File: config.mk
export PLATFORM = asap7
export DESIGN_NAME = i2s_tx_flat
export DESIGN_NICKNAME = d
export VERILOG_FILES = /design/src/rtl/i2s_pkg.sv /design/src/rtl/i2s_tx_if.sv /design/src/rtl/i2s_frame_counter.sv /design/src/rtl/i2s_tx.sv /design/src/flat_wrapper.sv
export SDC_FILE = /design/constraint.sdc
export NUM_CORES = 1
export LEC_CHECK = 0
export BUFFER_PORTS_ARGS = -buffer_cell BUFx2_ASAP7_75t_R
export CORE_AREA = 1 1 16.9 13.1
export CORNER = WC
export CTS_CLUSTER_SIZE = 28
export DETAILED_ROUTE_END_ITERATION = 12
export DIE_AREA = 0 0 17.9 14.1
export PLACE_DENSITY = 0.75
export SETUP_SLACK_MARGIN = 30.0
export SLEW_MARGIN = 10
export SYNTH_ARGS = -nofsm -noshare
export SYNTH_HDL_FRONTEND = slang
export SYNTH_SLANG_ARGS = --single-unit
File: constraint.sdc
# times in ps, capacitances in fF
create_clock -name bck -period 520 [get_ports bck]
set_input_delay 26 -clock bck [delete_from_list [all_inputs] [get_ports bck]]
set_output_delay 26 -clock bck [all_outputs]
set_load 2 [all_outputs]
File: src/rtl/i2s_pkg.sv
// Shared I2S definitions: default widths, the stereo frame type and the channel encoding
// used by both the transmitter and the receiver.
package i2s_pkg;

    localparam int I2S_DATA_W = 24;
    localparam int I2S_SLOT_W = 32;

    typedef struct packed {
        logic [I2S_DATA_W-1:0] left;
        logic [I2S_DATA_W-1:0] right;
    } i2s_frame_t;

    // Matches the lrck level: 0 selects the left slot, 1 the right slot.
    typedef enum logic {
        LEFT  = 1'b0,
        RIGHT = 1'b1
    } i2s_chan_e;

endpackage

File: src/rtl/i2s_tx_if.sv
// Sample-frame source port of the I2S transmitter.
// Handshake: a frame moves on any rising bck edge where s_valid && s_ready; the source keeps
// s_valid, s_left and s_right stable until that edge, and s_valid never waits for s_ready.
interface i2s_tx_if #(
    parameter int DATA_W = 24
);
    logic              s_valid;
    logic              s_ready;
    logic [DATA_W-1:0] s_left;
    logic [DATA_W-1:0] s_right;

    modport master (output s_valid, output s_left, output s_right, input s_ready);
    modport slave  (input s_valid, input s_left, input s_right, output s_ready);
endinterface

File: src/rtl/i2s_frame_counter.sv
// Bit position within a stereo frame (0..2*SLOT_W-1). Exposes the slot and in-slot bit of the
// position being entered so that callers can register outputs aligned with it.
module i2s_frame_counter #(
    parameter  int SLOT_W = 32,
    localparam int KW     = $clog2(SLOT_W),
    localparam int PW     = $clog2(2 * SLOT_W)
) (
    input  logic          clk,
    input  logic          rst,
    output logic          lrck_next,
    output logic [KW-1:0] slot_bit_next,
    output logic          frame_last
);
    logic [PW-1:0] pos_q;
    logic [PW-1:0] pos_d;

    always_comb begin
        frame_last    = (pos_q == PW'(2 * SLOT_W - 1));
        pos_d         = frame_last ? '0 : pos_q + 1'b1;
        lrck_next     = (pos_d >= PW'(SLOT_W));
        slot_bit_next = lrck_next ? KW'(pos_d - PW'(SLOT_W)) : KW'(pos_d);
    end

    always_ff @(posedge clk) begin
        if (rst) begin
            pos_q <= '0;
        end else begin
            pos_q <= pos_d;
        end
    end

endmodule

File: src/rtl/i2s_tx.sv
// I2S transmitter: one pending frame buffer behind the frame currently on the wire,
// MSB-first serialisation onto din with a matching lrck, and an underrun pulse for silent frames.
module i2s_tx
    import i2s_pkg::*;
#(
    parameter int DATA_W    = I2S_DATA_W,
    parameter int SLOT_W    = I2S_SLOT_W,
    parameter int MSB_DELAY = 1
) (
    input  logic     bck,
    input  logic     rst,
    i2s_tx_if.slave  s,
    output logic     lrck,
    output logic     din,
    output logic     underrun
);
    localparam int KW = $clog2(SLOT_W);

    logic              lrck_next;
    logic [KW-1:0]     slot_bit_next;
    logic              frame_last;

    logic [DATA_W-1:0] pend_l_q, pend_l_d;
    logic [DATA_W-1:0] pend_r_q, pend_r_d;
    logic              pend_valid_q, pend_valid_d;
    logic [DATA_W-1:0] cur_l_q, cur_l_d;
    logic [DATA_W-1:0] cur_r_q, cur_r_d;
    logic              lrck_q, lrck_d;
    logic              din_q, din_d;
    logic              underrun_q, underrun_d;

    logic              xfer;
    i2s_chan_e         chan;
    logic [DATA_W-1:0] data;
    int                k_int;

    i2s_frame_counter #(.SLOT_W(SLOT_W)) u_cnt (
        .clk          (bck),
        .rst          (rst),
        .lrck_next    (lrck_next),
        .slot_bit_next(slot_bit_next),
        .frame_last   (frame_last)
    );

    assign s.s_ready = !pend_valid_q && !rst;

    always_comb begin
        xfer         = s.s_valid && s.s_ready;
        pend_l_d     = pend_l_q;
        pend_r_d     = pend_r_q;
        pend_valid_d = pend_valid_q;
        cur_l_d      = cur_l_q;
        cur_r_d      = cur_r_q;
        underrun_d   = 1'b0;

        if (frame_last) begin
            if (pend_valid_q) begin
                cur_l_d      = pend_l_q;
                cur_r_d      = pend_r_q;
                pend_valid_d = 1'b0;
            end else if (xfer) begin
                // A frame arriving exactly on the boundary skips the pending register.
                cur_l_d = s.s_left;
                cur_r_d = s.s_right;
            end else begin
                cur_l_d    = '0;
                cur_r_d    = '0;
                underrun_d = 1'b1;
            end
        end else if (xfer) begin
            pend_l_d     = s.s_left;
            pend_r_d     = s.s_right;
            pend_valid_d = 1'b1;
        end

        // Outputs are computed for the position being entered, so use the next cur values.
        lrck_d = lrck_next;
        chan   = lrck_next ? RIGHT : LEFT;
        data   = (chan == RIGHT) ? cur_r_d : cur_l_d;
        k_int  = int'(slot_bit_next);
        din_d  = 1'b0;
        for (int i = 0; i < DATA_W; i++) begin
            if (k_int == DATA_W - 1 + MSB_DELAY - i) din_d = data[i];
        end
    end

    always_ff @(posedge bck) begin
        if (rst) begin
            pend_l_q     <= '0;
            pend_r_q     <= '0;
            pend_valid_q <= 1'b0;
            cur_l_q      <= '0;
            cur_r_q      <= '0;
            lrck_q       <= 1'b0;
            din_q        <= 1'b0;
            underrun_q   <= 1'b0;
        end else begin
            pend_l_q     <= pend_l_d;
            pend_r_q     <= pend_r_d;
            pend_valid_q <= pend_valid_d;
            cur_l_q      <= cur_l_d;
            cur_r_q      <= cur_r_d;
            lrck_q       <= lrck_d;
            din_q        <= din_d;
            underrun_q   <= underrun_d;
        end
    end

    assign lrck     = lrck_q;
    assign din      = din_q;
    assign underrun = underrun_q;

endmodule
File: src/flat_wrapper.sv
// flat-port wrapper written by rule: the top's interface ports become plain ports
module i2s_tx_flat import i2s_pkg::*;
#(
    parameter int DATA_W    = I2S_DATA_W,
    parameter int SLOT_W    = I2S_SLOT_W,
    parameter int MSB_DELAY = 1
)
  (bck, rst, lrck, din, underrun, s_s_valid, s_s_left, s_s_right, s_s_ready);
  i2s_tx_if #(.DATA_W(DATA_W)) s_i ();
  input  logic bck;
  input  logic rst;
  output logic lrck;
  output logic din;
  output logic underrun;
  input wire logic [$bits(s_i.s_valid)-1:0] s_s_valid;
  input wire logic [$bits(s_i.s_left)-1:0] s_s_left;
  input wire logic [$bits(s_i.s_right)-1:0] s_s_right;
  output wire logic [$bits(s_i.s_ready)-1:0] s_s_ready;
  assign s_i.s_valid = s_s_valid;
  assign s_i.s_left = s_s_left;
  assign s_i.s_right = s_s_right;
  assign s_s_ready = s_i.s_ready;
  i2s_tx #(.DATA_W(DATA_W), .SLOT_W(SLOT_W), .MSB_DELAY(MSB_DELAY)) u_core (.bck(bck), .rst(rst), .s(s_i), .lrck(lrck), .din(din), .underrun(underrun));
endmodule
# Word level (Yosys, flattened, before mapping)
# Index checks and enable logic that the tools add are counted.
# word_totals
out_inout_bits,4
ff_bits,106
# classes
muxes,35
addsub,2
magnitude_cmp,1
bitwise,1
n_reduce_logical,7
n_eq_ne,25
# ops
op,count
24-bit 2-to-1 mux,7
"5-bit equality test, second input constant",16
1-bit 2-to-1 mux,26
"5-bit by 4-bit equality test with 1-bit output, second input constant",5
"5-bit by 3-bit equality test with 1-bit output, second input constant",2
"6-bit by 1-bit adder with 6-bit output, second input constant",1
"6-bit equality test, second input constant",1
"6-bit greater-or-equal comparator, second input constant",1
6-bit 2-to-1 mux,1
"5-bit by 2-bit equality test with 1-bit output, second input constant",1
5-bit 2-to-1 mux,1
"5-bit by 1-bit subtractor with 5-bit output, second input constant",1
3-bit OR reduction,1
1-bit logical AND,2
1-bit zero test,2
2-bit AND reduction,1
2-bit OR reduction,1
1-bit inverter,1

# Depth between registers and ports, before layout
# Gate-level depths: netlist of the first run.
# logic_depth
word_depth,31
depth_mapped,11
depth_no_buf,7

# Hierarchy
# Synthesis of the first run repeated with hierarchy kept, for this count alone.
# hier_totals
hier_cells,644
area_unflattened_um2,80.044
# modules_own_cells
mod,cells_each,area_each_um2,n_inst
i2s_tx,621,76.414,1
i2s_frame_counter,23,3.630,1

# Worst setup path before layout of the first run
# Ideal clock, no wire load.
# synth_path
path_kind,reg2reg
startpoint,register u_core.u_cnt.pos_q[2]
endpoint,register u_core.din_q (netlist: u_core.din)
path_slack_ps,-39.0
period_less_slack_ps,559.0
path_stages_with_launch,11
t_arrival_ps,549.2
setup_ps,9.8
required_ps,510.2
path_cell_list,DFFHQNx1 > OR5x1 > BUFx3 > XNOR2x1 > BUFx3 > BUFx2 > NOR2x1 > OA21x2 > OR4x1 > OR4x1 > OA31x2
# synth_via
elab_chain_len,29
word_cells_on_any_way,58
classes_between,add/sub (2); order compare (1); eq/ne (25); mux (30)
# synth_rtl
item,line_no,text
from (decl),i2s_frame_counter.sv:14,logic [PW-1:0] pos_q;
from (signal assigned),i2s_frame_counter.sv:28,pos_q <= pos_d;
6-bit by 1-bit adder with 6-bit output or 6-bit equality test (tied branches),"i2s_frame_counter.sv:19, i2s_frame_counter.sv:18",
6-bit 2-to-1 mux,i2s_frame_counter.sv:19,pos_d = frame_last ? '0 : pos_q + 1'b1;
5-bit by 1-bit subtractor with 5-bit output or 6-bit greater-or-equal comparator (tied branches),"i2s_frame_counter.sv:21, i2s_frame_counter.sv:20",
5-bit 2-to-1 mux or 1-bit 2-to-1 mux (tied branches),"i2s_frame_counter.sv:21, i2s_tx.sv:78",
5-bit by 4-bit equality test with 1-bit output or 24-bit 2-to-1 mux (tied branches),"i2s_tx.sv:83, i2s_tx.sv:79",
1-bit 2-to-1 mux (23 in a row),i2s_tx.sv:83,if (k_int == DATA_W - 1 + MSB_DELAY - i) din_d = data[i];
1-bit 2-to-1 mux (*),i2s_tx.sv:83,
to (signal assigned),i2s_tx.sv:104,din_q <= din_d;
to (decl),i2s_tx.sv:29,"logic din_q, din_d;"
# Every way passes the cells marked *; elsewhere a longest branch is shown, timed or not.
# A chain may end at the register's enable or synchronous reset.

# Worst setup path in the final report of the first run
# layout_path
startpoint,register u_core.u_cnt.pos_q[3]
endpoint,register u_core.din_q (netlist: u_core.din)
# Same word-level chain as after synthesis.

==> results of run 1 <==
==> registers in the layout (all words and copies together) (netlist names) <==
name	cells
u_core.pend_r_q	24
u_core.din	1
u_core.u_cnt.pos_q	6
u_core.underrun	1
u_core.cur_l_q	24
u_core.pend_valid_q	1
u_core.pend_l_q	24
u_core.cur_r_q	24
==> critical path, stage by stage (launching register included) <==
cell	delay, ps
DFFHQNx1	88
OR5x1	96
XNOR2x1	60
BUFx6f	42
OA211x2	55
OA21x2	38
OR4x1	56
OR4x1	66
OA31x2	39
==> power by group <==
group / switching, mW / leakage [nW] / total [mW] / internal, mW
sequential: 0.00415 / 274 / 0.199 / 0.195
clock: 0.0587 / 31.5 / 0.107 / 0.0485
combinational: 0.0236 / 885 / 0.0518 / 0.0273
==> kinds of logic (layout without fill, tap and decap cells) <==
family	count (synthesis)	in the layout	share of synthesized area [%]
flip-flops	105	105	35.92
buffers and inverters	220	284	16.71
AO/OA/AOI/OAI	202	202	30.90
AND/OR/NAND/NOR	149	149	15.89
XOR/XNOR	3	3	0.5815
==> cells in the final DEF (no fill, tap or decap), types with 13 or more instances in the layout <==
cell / netlist / final
AO221x1: 38 / 38
NAND2x1: 50 / 50
BUFx2: 135 / 179
OA211x2: 99 / 99
INVx1: 76 / 74
DFFHQNx1: 105 / 104
AND2x2: 17 / 17
AO21x1: 15 / 15
OAI21x1: 13 / 13
NOR2x1: 36 / 36
AND3x1: 21 / 21
AO31x2: 18 / 18
==> cell type report <==
cell class | count | area (sq um) | area share (%)
clock buffers | 14 | 1.735 | 1.850
clock inverters | 1 | 0.07290 | 0.07775
inverters | 76 | 3.368 | 3.592
multi-input cells | 354 | 40.39 | 43.07
flip-flops and latches | 105 | 30.63 | 32.67
well taps | 88 | 2.566 | 2.737
repair buffers | 193 | 15.00 | 16.00
==> per-layer routing <==
metal | GRT usage [%] | part of all wire [%] | up-vias | routed length [microns]
M1 | - | - | 2420 | -
M2 | 17.97 | 40 | 3318 | 650
M3 | 16.31 | 50 | 355 | 821
M4 | 2.054 | 7.4 | 54 | 122
M5 | 2.052 | 2.7 | 2 | 45
M6 | 0 | 0 | 0 | 0
M7 | 0 | 0 | - | 0
==> stage by stage <==
step | power (mW) | instance area [sq um]
3_5_place_dp | 0.2482 | 84.37
4_1_cts | 0.3569 | 92.71
5_1_grt | 0.3670 | 93.76
6_report | 0.3580 | 93.76
2_1_floorplan | 0.2451 | 85.86
3_3_place_gp | 0.2473 | 84.37
==> repair_timing <==
action / CTS / global route
hold buffers: 87 / 12
gates resized for setup: 2 / 6
pin swaps: 5 / 4
endpoints found under the hold margin: 63 / 12
setup buffers: 1 / 0
setup endpoints to repair: 1 / 40
==> path summary, 6_finish.rpt <==
kind | start | to | slack, ps
worst max-delay path | u_core.u_cnt.pos_q[3]$_SDFF_PP0_ | u_core.din$_SDFF_PP0_ | -20
worst min-delay path | rst | u_core.u_cnt.pos_q[4]$_SDFF_PP0_ | 7
worst max register to register | u_core.u_cnt.pos_q[3]$_SDFF_PP0_ | u_core.din$_SDFF_PP0_ | -20
worst min register to register | u_core.cur_l_q[6]$_SDFF_PP0_ | u_core.cur_l_q[6]$_SDFF_PP0_ | 96
==> impl_metrics.csv, run 1 <==
group,metric,value,unit
clock_network,clock-root-buffer,"BUFx4",
power_and_ir_drop,p_leak,1191,nW
critical_path,critPathRequiredTime,620,ps
timing,timing.final.crit_share,103.9,%
placement,place_inst,716,
cells_and_area,antenna_cells,0,
placement,preCtsSetupSlack,-40.43,ps
logic_synthesis,synth_ff_type,"DFFHQNx1",
cells_and_area,fin_cells,831,
global_route,first_global_vias,5693,
floorplan,die-area,252.4,sq um
timing,grt_setup_unrepaired,"true",
timing,finalWorstSetupSlack,-20.19,ps
clock_network,tritoncts,"done",
logic_synthesis,yosysMostFrequentCell,"BUFx2",
outcome,status,"finished with violations",
logic_synthesis,ys_ff_latch,105,
floorplan,die_y,14.10,microns
detailed_routing,vias,6149,
critical_path,startpoint_type,"flip-flop",
logic_synthesis,syn_area,85.25,sq um
outcome,violations,"negative setup slack",
critical_path,worstPathArrival,640,ps
timing,slew_headroom,22.09,%
critical_path,path_class,"reg -> reg",
placement,hpwl,1147,microns
worst_hold_path,min_path_type,"in -> reg",
timing,final_max_slew_viol_count,0,
placement,finalWeightedCongestion,0.5922,
clock_network,numCtsBuffers,9,
power_and_ir_drop,p_per_area,3819,nW/um^2
timing,period_minus_slack,540.2,ps
clock_network,clk_pin_slew,42,ps
critical_path,worstSetupEndpointType,"flip-flop",
global_route,grt_start_max_net_pins,56,
floorplan,top_level_ports,55,
cells_and_area,final_core_util,49.88,%
logic_synthesis,ys_warn_count,1,
floorplan,start_util,45.35,%
logic_synthesis,synth_top_area_share,35.92,%
logic_synthesis,postSynthNetCount,730,
timing,fmax,1.851,GHz
cells_and_area,nNetsFinal,790,
logic_synthesis,netlist_instances,679,
logic_synthesis,async_flop_share,0,%
logic_synthesis,synthTopCellsByArea,"DFFHQNx1 (36%), OA211x2 (14%), BUFx2 (12%), AO221x1 (6.5%), NAND2x1 (5.1%)",
floorplan,core,188.0,sq um
timing,hold_slack,7.491,ps
detailed_routing,wl,1639,microns
power_and_ir_drop,irDropWorstVdd,1775,uV
timing,finalSetupViolations,1,
cells_and_area,drive_above_1_share,48.72,%
logic_synthesis,synth_area_per_cell,0.1256,sq um
global_route,grt_pass1_wl,2638,microns
clock_network,cts_sinks,105,
clock_network,clk_latency,98,ps
detailed_routing,drt_iter0_drc,219,
logic_synthesis,ys_seq_area_share,35.92,%
detailed_routing,viasPerCell,7.400,
timing,worst_pin_slew,249.3,ps
detailed_routing,drc,0,
logic_synthesis,yosysUniqueCellTypes,30,
floorplan,dieWidth,17.90,microns
global_route,overflow,0,
clock_network,clockBufferDepth,2,
logic_synthesis,synth_commonest_cells,"BUFx2 (135), DFFHQNx1 (105), OA211x2 (99), INVx1 (76), NAND2x1 (50)",
timing,tns,-20.19,ps
logic_synthesis,yosysTopAreaCell,"DFFHQNx1",
critical_path,r2r_cells,8,
cells_and_area,num-fill-cells,896,
floorplan,rows,44,
clock_network,cts_max_level,3,
flow_run,cap_violations,0,
worst_hold_path,hold_path_depth,4,
critical_path,cp_max_fo,8,
detailed_routing,postRouteAntennaNets,0,
timing,clock_skew,7.422,ps
cells_and_area,synthToLayoutAreaGrowth,9.988,%
placement,port_buffers,54,
timing,timing.final.hold_violations,0,
detailed_routing,drtPass1Iterations,4,
global_route,grt_usage,7.933,%
detailed_routing,avgRoutedWirePerCell,1.972,microns
Note: power is estimated with default switching activity, not from simulation.
==> run 2: changes to the inputs <==
--- a/config.mk
+++ b/config.mk
@@ -6,14 +6,17 @@
 export NUM_CORES = 1
 export LEC_CHECK = 0
 export BUFFER_PORTS_ARGS = -buffer_cell BUFx2_ASAP7_75t_R
-export CORE_AREA = 1 1 16.9 13.1
+export CORE_AREA = 1 1 16.4 12.8
 export CORNER = WC
 export CTS_CLUSTER_SIZE = 28
 export DETAILED_ROUTE_END_ITERATION = 12
-export DIE_AREA = 0 0 17.9 14.1
+export DIE_AREA = 0 0 17.4 13.8
 export PLACE_DENSITY = 0.75
 export SETUP_SLACK_MARGIN = 30.0
 export SLEW_MARGIN = 10
 export SYNTH_ARGS = -nofsm -noshare
 export SYNTH_HDL_FRONTEND = slang
+export SYNTH_HIERARCHICAL = 1
+export SYNTH_MINIMUM_KEEP_SIZE = 0
 export SYNTH_SLANG_ARGS = --single-unit
+export TNS_END_PERCENT = 20
==> run 2 against run 1 <==
The run still ends with negative setup slack unresolved. Synthesized cell count is 5.2% lower. Total power is 3.4% higher. Critical path depth is 1 higher. Clock power is 6% higher. First-iteration DRC count is 5.9% higher. Sequential share of layout area is 0.71 points lower. Clock skew is 0.65 ps higher. Non-clock buffer count is 38 higher. Fmax is 10% lower. Core utilization is 4.5 points higher. Largest cell class unchanged.
==> impl_metrics.csv, run 2 <==
group,metric,value,unit
logic_synthesis,synth_top_area_share,38.62,%
critical_path,critPathRequiredTime,618,ps
floorplan,die_y,13.80,microns
cells_and_area,fin_cells,879,
logic_synthesis,netlist_instances,644,
detailed_routing,viasPerCell,7.458,
outcome,violations,"negative setup slack",
cells_and_area,synthToLayoutAreaGrowth,20.93,%
logic_synthesis,ys_seq_area_share,38.62,%
logic_synthesis,synth_commonest_cells,"DFFHQNx1 (106), BUFx2 (89), INVx1 (75), AND2x2 (55), OA211x2 (54)",
clock_network,numCtsBuffers,9,
clock_network,clock-root-buffer,"BUFx4",
logic_synthesis,synth_area_per_cell,0.1243,sq um
critical_path,crit_family,"simple AND/OR/NAND/NOR gates",
detailed_routing,avgRoutedWirePerCell,2.077,microns
critical_path,critPathMaxStageDelay,97,ps
critical_path,startpoint_type,"flip-flop",
timing,clock_skew,8.068,ps
placement,port_buffers,54,
logic_synthesis,async_flop_share,0,%
floorplan,top_level_ports,55,
logic_synthesis,synthTopCellsByArea,"DFFHQNx1 (39%), BUFx2 (8.1%), OA211x2 (7.9%), AO221x1 (7.7%), AND2x2 (6.0%)",
logic_synthesis,postSynthNetCount,695,
cells_and_area,nNetsFinal,839,
critical_path,worstPathArrival,699,ps
logic_synthesis,yosysTopAreaCell,"DFFHQNx1",
floorplan,dieWidth,17.40,microns
power_and_ir_drop,irDropWorstVdd,2144,uV
floorplan,start_util,44.96,%
critical_path,worstSetupEndpointType,"flip-flop",
timing,final_max_slew_viol_count,0,
floorplan,core,178.1,sq um
global_route,grt_usage,9.000,%
logic_synthesis,yosysMostFrequentCell,"DFFHQNx1",
floorplan,die-area,240.1,sq um
power_and_ir_drop,p_leak,1342,nW
clock_network,cts_max_level,3,
clock_network,cts_sinks,106,
global_route,grt_start_max_net_pins,95,
timing,timing.final.hold_violations,0,
timing,timing.final.crit_share,115.6,%
outcome,status,"finished with violations",
logic_synthesis,ys_warn_count,34,
clock_network,clk_pin_slew,49,ps
detailed_routing,drt_iter0_drc,232,
timing,grt_setup_unrepaired,"true",
clock_network,clk_latency,100,ps
timing,finalSetupViolations,1,
logic_synthesis,syn_area,80.04,sq um
timing,tns,-81.36,ps
cells_and_area,final_core_util,54.36,%
logic_synthesis,ys_ff_latch,106,
critical_path,path_class,"reg -> reg",
critical_path,slowest_stage,"OR5x1",
flow_run,cap_violations,0,
cells_and_area,antenna_cells,0,
critical_path,cp_cell_sequence,"OR5x1 -> XOR2x2 -> OAI21x1 -> AO21x1 -> AO21x1 -> OA211x2 -> OR5x1 -> OR5x1 -> OA31x2",
timing,hold_slack,8.581,ps
detailed_routing,drtPass1Iterations,4,
timing,finalWorstSetupSlack,-81.36,ps
timing,slew_headroom,40.16,%
worst_hold_path,min_path_type,"in -> reg",
detailed_routing,postRouteAntennaNets,0,
placement,place_inst,752,
critical_path,critPathBufInv,0,
critical_path,crit_top_cell,"OR5x1",
detailed_routing,drc,0,
timing,period_minus_slack,601.4,ps
global_route,grt_pass1_wl,2848,microns
clock_network,tritoncts,"done",
power_and_ir_drop,p_per_area,3824,nW/um^2
timing,fmax,1.663,GHz
clock_network,clockBufferDepth,2,
placement,finalWeightedCongestion,0.5854,
cells_and_area,final_cell_mix,"BUFx2 (201), DFFHQNx1 (104), INVx1 (73)",
global_route,first_global_vias,5896,
logic_synthesis,synth_ff_type,"DFFHQNx1",
cells_and_area,final_common_cell,"BUFx2",
global_route,overflow,0,
cells_and_area,num-fill-cells,890,
logic_synthesis,yosysUniqueCellTypes,29,
critical_path,cp_max_fo,7,
detailed_routing,vias,6556,
cells_and_area,drive_above_1_share,49.68,%
floorplan,rows,43,
placement,hpwl,1202,microns
detailed_routing,wl,1826,microns
placement,preCtsSetupSlack,-87.63,ps
timing,worst_pin_slew,191.5,ps
run 2: stage by stage:
| step | total power [mW] | instance area, sq um |
|---|---|---|
| finish | 0.3702 | 96.80 |
| CTS | 0.3674 | 94.52 |
| detailed placement | 0.2513 | 84.74 |
| global route | 0.3797 | 96.80 |
| floorplan | 0.2442 | 80.34 |
| global placement | 0.2509 | 84.74 |
run 2: area by class of cell:
cell class / count / area, sq um / share of cell area, %
flip-flops and latches: 106 / 30.94 / 31.96
multi-input cells: 363 / 38.71 / 39.99
clock buffers: 12 / 1.589 / 1.642
inverters: 76 / 3.470 / 3.585
repair inverters: 1 / 0.05832 / 0.06025
well taps: 86 / 2.508 / 2.591
clock inverters: 4 / 0.3645 / 0.3766
repair buffers: 231 / 19.16 / 19.79
run 2: power breakdown:
group          total [mW]  internal (mW)  switching [mW]  leakage [nW]
logic              0.0561         0.0293          0.0258          1030
registers           0.201          0.196         0.00395           277
clock network       0.113         0.0485          0.0648          34.5
run 2: final timing paths:
kind | startpoint | to | slack [ps] | depth (start not counted)
max | u_core/u_cnt/pos_q[1]$_SDFF_PP0_ | u_core/din$_SDFF_PP0_ | -81 | 9
min | s_s_right[2] | u_core/cur_r_q[2]$_SDFF_PP0_ | 9 | 5
max reg2reg | u_core/u_cnt/pos_q[1]$_SDFF_PP0_ | u_core/din$_SDFF_PP0_ | -81 | 9
min reg2reg | u_core/cur_r_q[6]$_SDFF_PP0_ | u_core/cur_r_q[6]$_SDFF_PP0_ | 114 | 2
run 2: cell families after synthesis:
| family | Yosys count | share of synthesized area, % |
|---|---|---|
| flip-flops | 106 | 38.62 |
| XOR/XNOR | 4 | 0.8015 |
| buffers and inverters | 175 | 13.53 |
| AO/OA/AOI/OAI | 160 | 24.68 |
| AND/OR/NAND/NOR | 199 | 22.37 |
run 2: worst min-delay path, cell delays in order:
cell and delay (ps):
BUFx2 23, BUFx2 31, INVx1 12, OA222x2 32
NOR2x1 13
run 2: layer usage:
metal	global-route usage [%]	up-vias	share of wire (%)	wire length (microns)
M6	0	0	0	0
M4	3.355	42	12	228
M2	23.53	3506	42	759
M7	0	-	0	0
M1	-	2491	-	-
M5	1.802	0	2.0	36
M3	15.64	517	44	803
run 2: timing repair:
action,in CTS,in global routing
pin swaps,5,5
hold buffers,96,4
cloned,0,4
hold endpoints to repair,90,4
gates resized for setup,20,21
setup buffers,2,5
endpoints found under the setup margin,56,51
==> run 3: changes to the inputs <==
--- a/config.mk
+++ b/config.mk
@@ -6,11 +6,11 @@
 export NUM_CORES = 1
 export LEC_CHECK = 0
 export BUFFER_PORTS_ARGS = -buffer_cell BUFx2_ASAP7_75t_R
-export CORE_AREA = 1 1 16.4 12.8
+export CORE_AREA = 1 1 14.3 14.5
 export CORNER = WC
 export CTS_CLUSTER_SIZE = 28
 export DETAILED_ROUTE_END_ITERATION = 12
-export DIE_AREA = 0 0 17.4 13.8
+export DIE_AREA = 0 0 15.3 15.5
 export PLACE_DENSITY = 0.75
 export SETUP_SLACK_MARGIN = 30.0
 export SLEW_MARGIN = 10
==> run 3 against run 2 <==
The flow still finishes with violations (negative setup slack). Wire length rose by 1.3%. Design area rose by 2.6%. First-iteration DRC count fell by 16%. Critical path type unchanged. Sequential cell count did not move. Clock power rose by 14%. Highest routed layer unchanged.
==> impl_metrics.csv, run 3 (synthesis results as in run 2) <==
group,metric,value,unit
cells_and_area,nNetsFinal,840,
cells_and_area,final_common_cell,"BUFx2",
clock_network,clockBufferDepth,2,
detailed_routing,viasPerCell,7.232,
timing,finalWorstSetupSlack,-86.84,ps
cells_and_area,final_cell_mix,"BUFx2 (197), DFFHQNx1 (104), INVx1 (73)",
timing,timing.final.hold_violations,0,
timing,finalSetupViolations,1,
power_and_ir_drop,p_per_area,3930,nW/um^2
cells_and_area,drive_above_1_share,52.14,%
power_and_ir_drop,irDropWorstVdd,2412,uV
detailed_routing,avgRoutedWirePerCell,2.074,microns
detailed_routing,wl,1850,microns
placement,place_inst,764,
power_and_ir_drop,p_total,390.5,uW
floorplan,core,175.0,sq um
placement,preCtsSetupSlack,-84.50,ps
placement,finalWeightedCongestion,0.6659,
critical_path,cp_max_fo,13,
timing,worst_pin_slew,198.3,ps
clock_network,tritoncts,"done",
critical_path,startpoint_type,"flip-flop",
timing,slew_headroom,38.02,%
detailed_routing,drtPass1Iterations,5,
global_route,grt_start_max_net_pins,95,
power_and_ir_drop,p_leak,1386,nW
timing,clock_skew,8.336,ps
timing,period_minus_slack,606.8,ps
timing,final_max_slew_viol_count,0,
timing,hold_slack,9.612,ps
cells_and_area,fin_cells,892,
detailed_routing,drt_iter0_drc,194,
detailed_routing,postRouteAntennaNets,0,
global_route,grt_usage,9.012,%
timing,fmax,1.648,GHz
worst_hold_path,min_path_type,"in -> reg",
floorplan,die_y,15.50,microns
cells_and_area,antenna_cells,0,
detailed_routing,vias,6451,
placement,port_buffers,54,
floorplan,rows,49,
floorplan,die-area,237.2,sq um
floorplan,dieWidth,15.30,microns
critical_path,critPathRequiredTime,618,ps
clock_network,clk_latency,100,ps
clock_network,clk_pin_slew,47,ps
outcome,status,"finished with violations",
floorplan,start_util,45.73,%
cells_and_area,num-fill-cells,821,
cells_and_area,multi_input_area,39.88,sq um
cells_and_area,synthToLayoutAreaGrowth,24.12,%
clock_network,cts_sinks,106,
cells_and_area,seqCellArea,30.94,sq um
clock_network,numCtsBuffers,9,
outcome,violations,"negative setup slack",
flow_run,cap_violations,0,
floorplan,top_level_ports,55,
timing,grt_setup_unrepaired,"true",
global_route,overflow,0,
clock_network,clock-root-buffer,"BUFx4",
critical_path,worstSetupEndpointType,"flip-flop",
critical_path,path_class,"reg -> reg",
detailed_routing,drc,0,
placement,hpwl,1207,microns
timing,tns,-86.84,ps
global_route,first_global_vias,5775,
clock_network,cts_max_level,3,
global_route,grt_pass1_wl,2784,microns
timing,timing.final.crit_share,116.7,%
critical_path,worstPathArrival,705,ps
[run 3: cell types whose count changed in the layout (fill, tap and decap cells not counted), sizes merged]
cell     delta
BUF         +2
CKINVDC     +1
INV         -2
[run 3: power by group]
group	switching, mW	total, mW	internal, mW
clock network	0.0643	0.129	0.0649
logic	0.0269	0.0597	0.0318
registers	0.00477	0.201	0.196
[run 3: path summary, 6_finish.rpt]
check | from | end | slack (ps) | cells past startpoint
worst max register to register | u_core/u_cnt/pos_q[0]$_SDFF_PP0_ | u_core/din$_SDFF_PP0_ | -87 | 10
worst min register to register | u_core/cur_r_q[2]$_SDFF_PP0_ | u_core/cur_r_q[2]$_SDFF_PP0_ | 114 | 2
worst max-delay path | u_core/u_cnt/pos_q[0]$_SDFF_PP0_ | u_core/din$_SDFF_PP0_ | -87 | 10
worst min-delay path | s_s_right[2] | u_core/cur_r_q[2]$_SDFF_PP0_ | 10 | 5
[run 3: cell type report]
type / instances / share of cell area (%)
Multi-Input combinational cell: 363 / 40.14
Sequential cell: 106 / 31.14
Timing Repair Buffer: 232 / 19.80
Inverter: 76 / 3.434
Tap cell: 98 / 2.876
Clock buffer: 13 / 2.084
Clock inverter: 3 / 0.4696
Timing Repair inverter: 1 / 0.05870
[run 3: worst max-delay path, stage by stage (launching register included)]
cell,delay [ps]
DFFHQNx2,101
BUFx3,51
OR4x2,70
XOR2x2,54
INVx1,24
AND3x1,48
BUFx2,41
AND4x1,25
OR5x1,78
OR5x1,72
OA31x2,40
[run 3: metrics by stage]
stage	instance area (sq um)	util, %
4_1_cts	95.62	54.63
6_report	99.35	56.76
5_1_grt	99.35	56.76
3_5_place_dp	85.40	48.79
2_1_floorplan	80.34	-
3_3_place_gp	85.40	48.79
[run 3: per-layer routing]
layer	track usage, %	up-vias	wire (microns)
M1	-	2493	-
M2	21.18	3417	695
M3	17.48	489	893
M4	2.805	52	203
M5	2.564	0	58
M6	0	0	0
M7	0	-	0
[run 3: what timing repair did]
action | in CTS | in global routing
endpoints found under the hold margin | 93 | 8
endpoints found under the setup margin | 53 | 52
resized for setup | 18 | 43
setup buffers | 2 | 4
pin swaps | 8 | 27
hold buffers | 92 | 8
cloned | 1 | 5
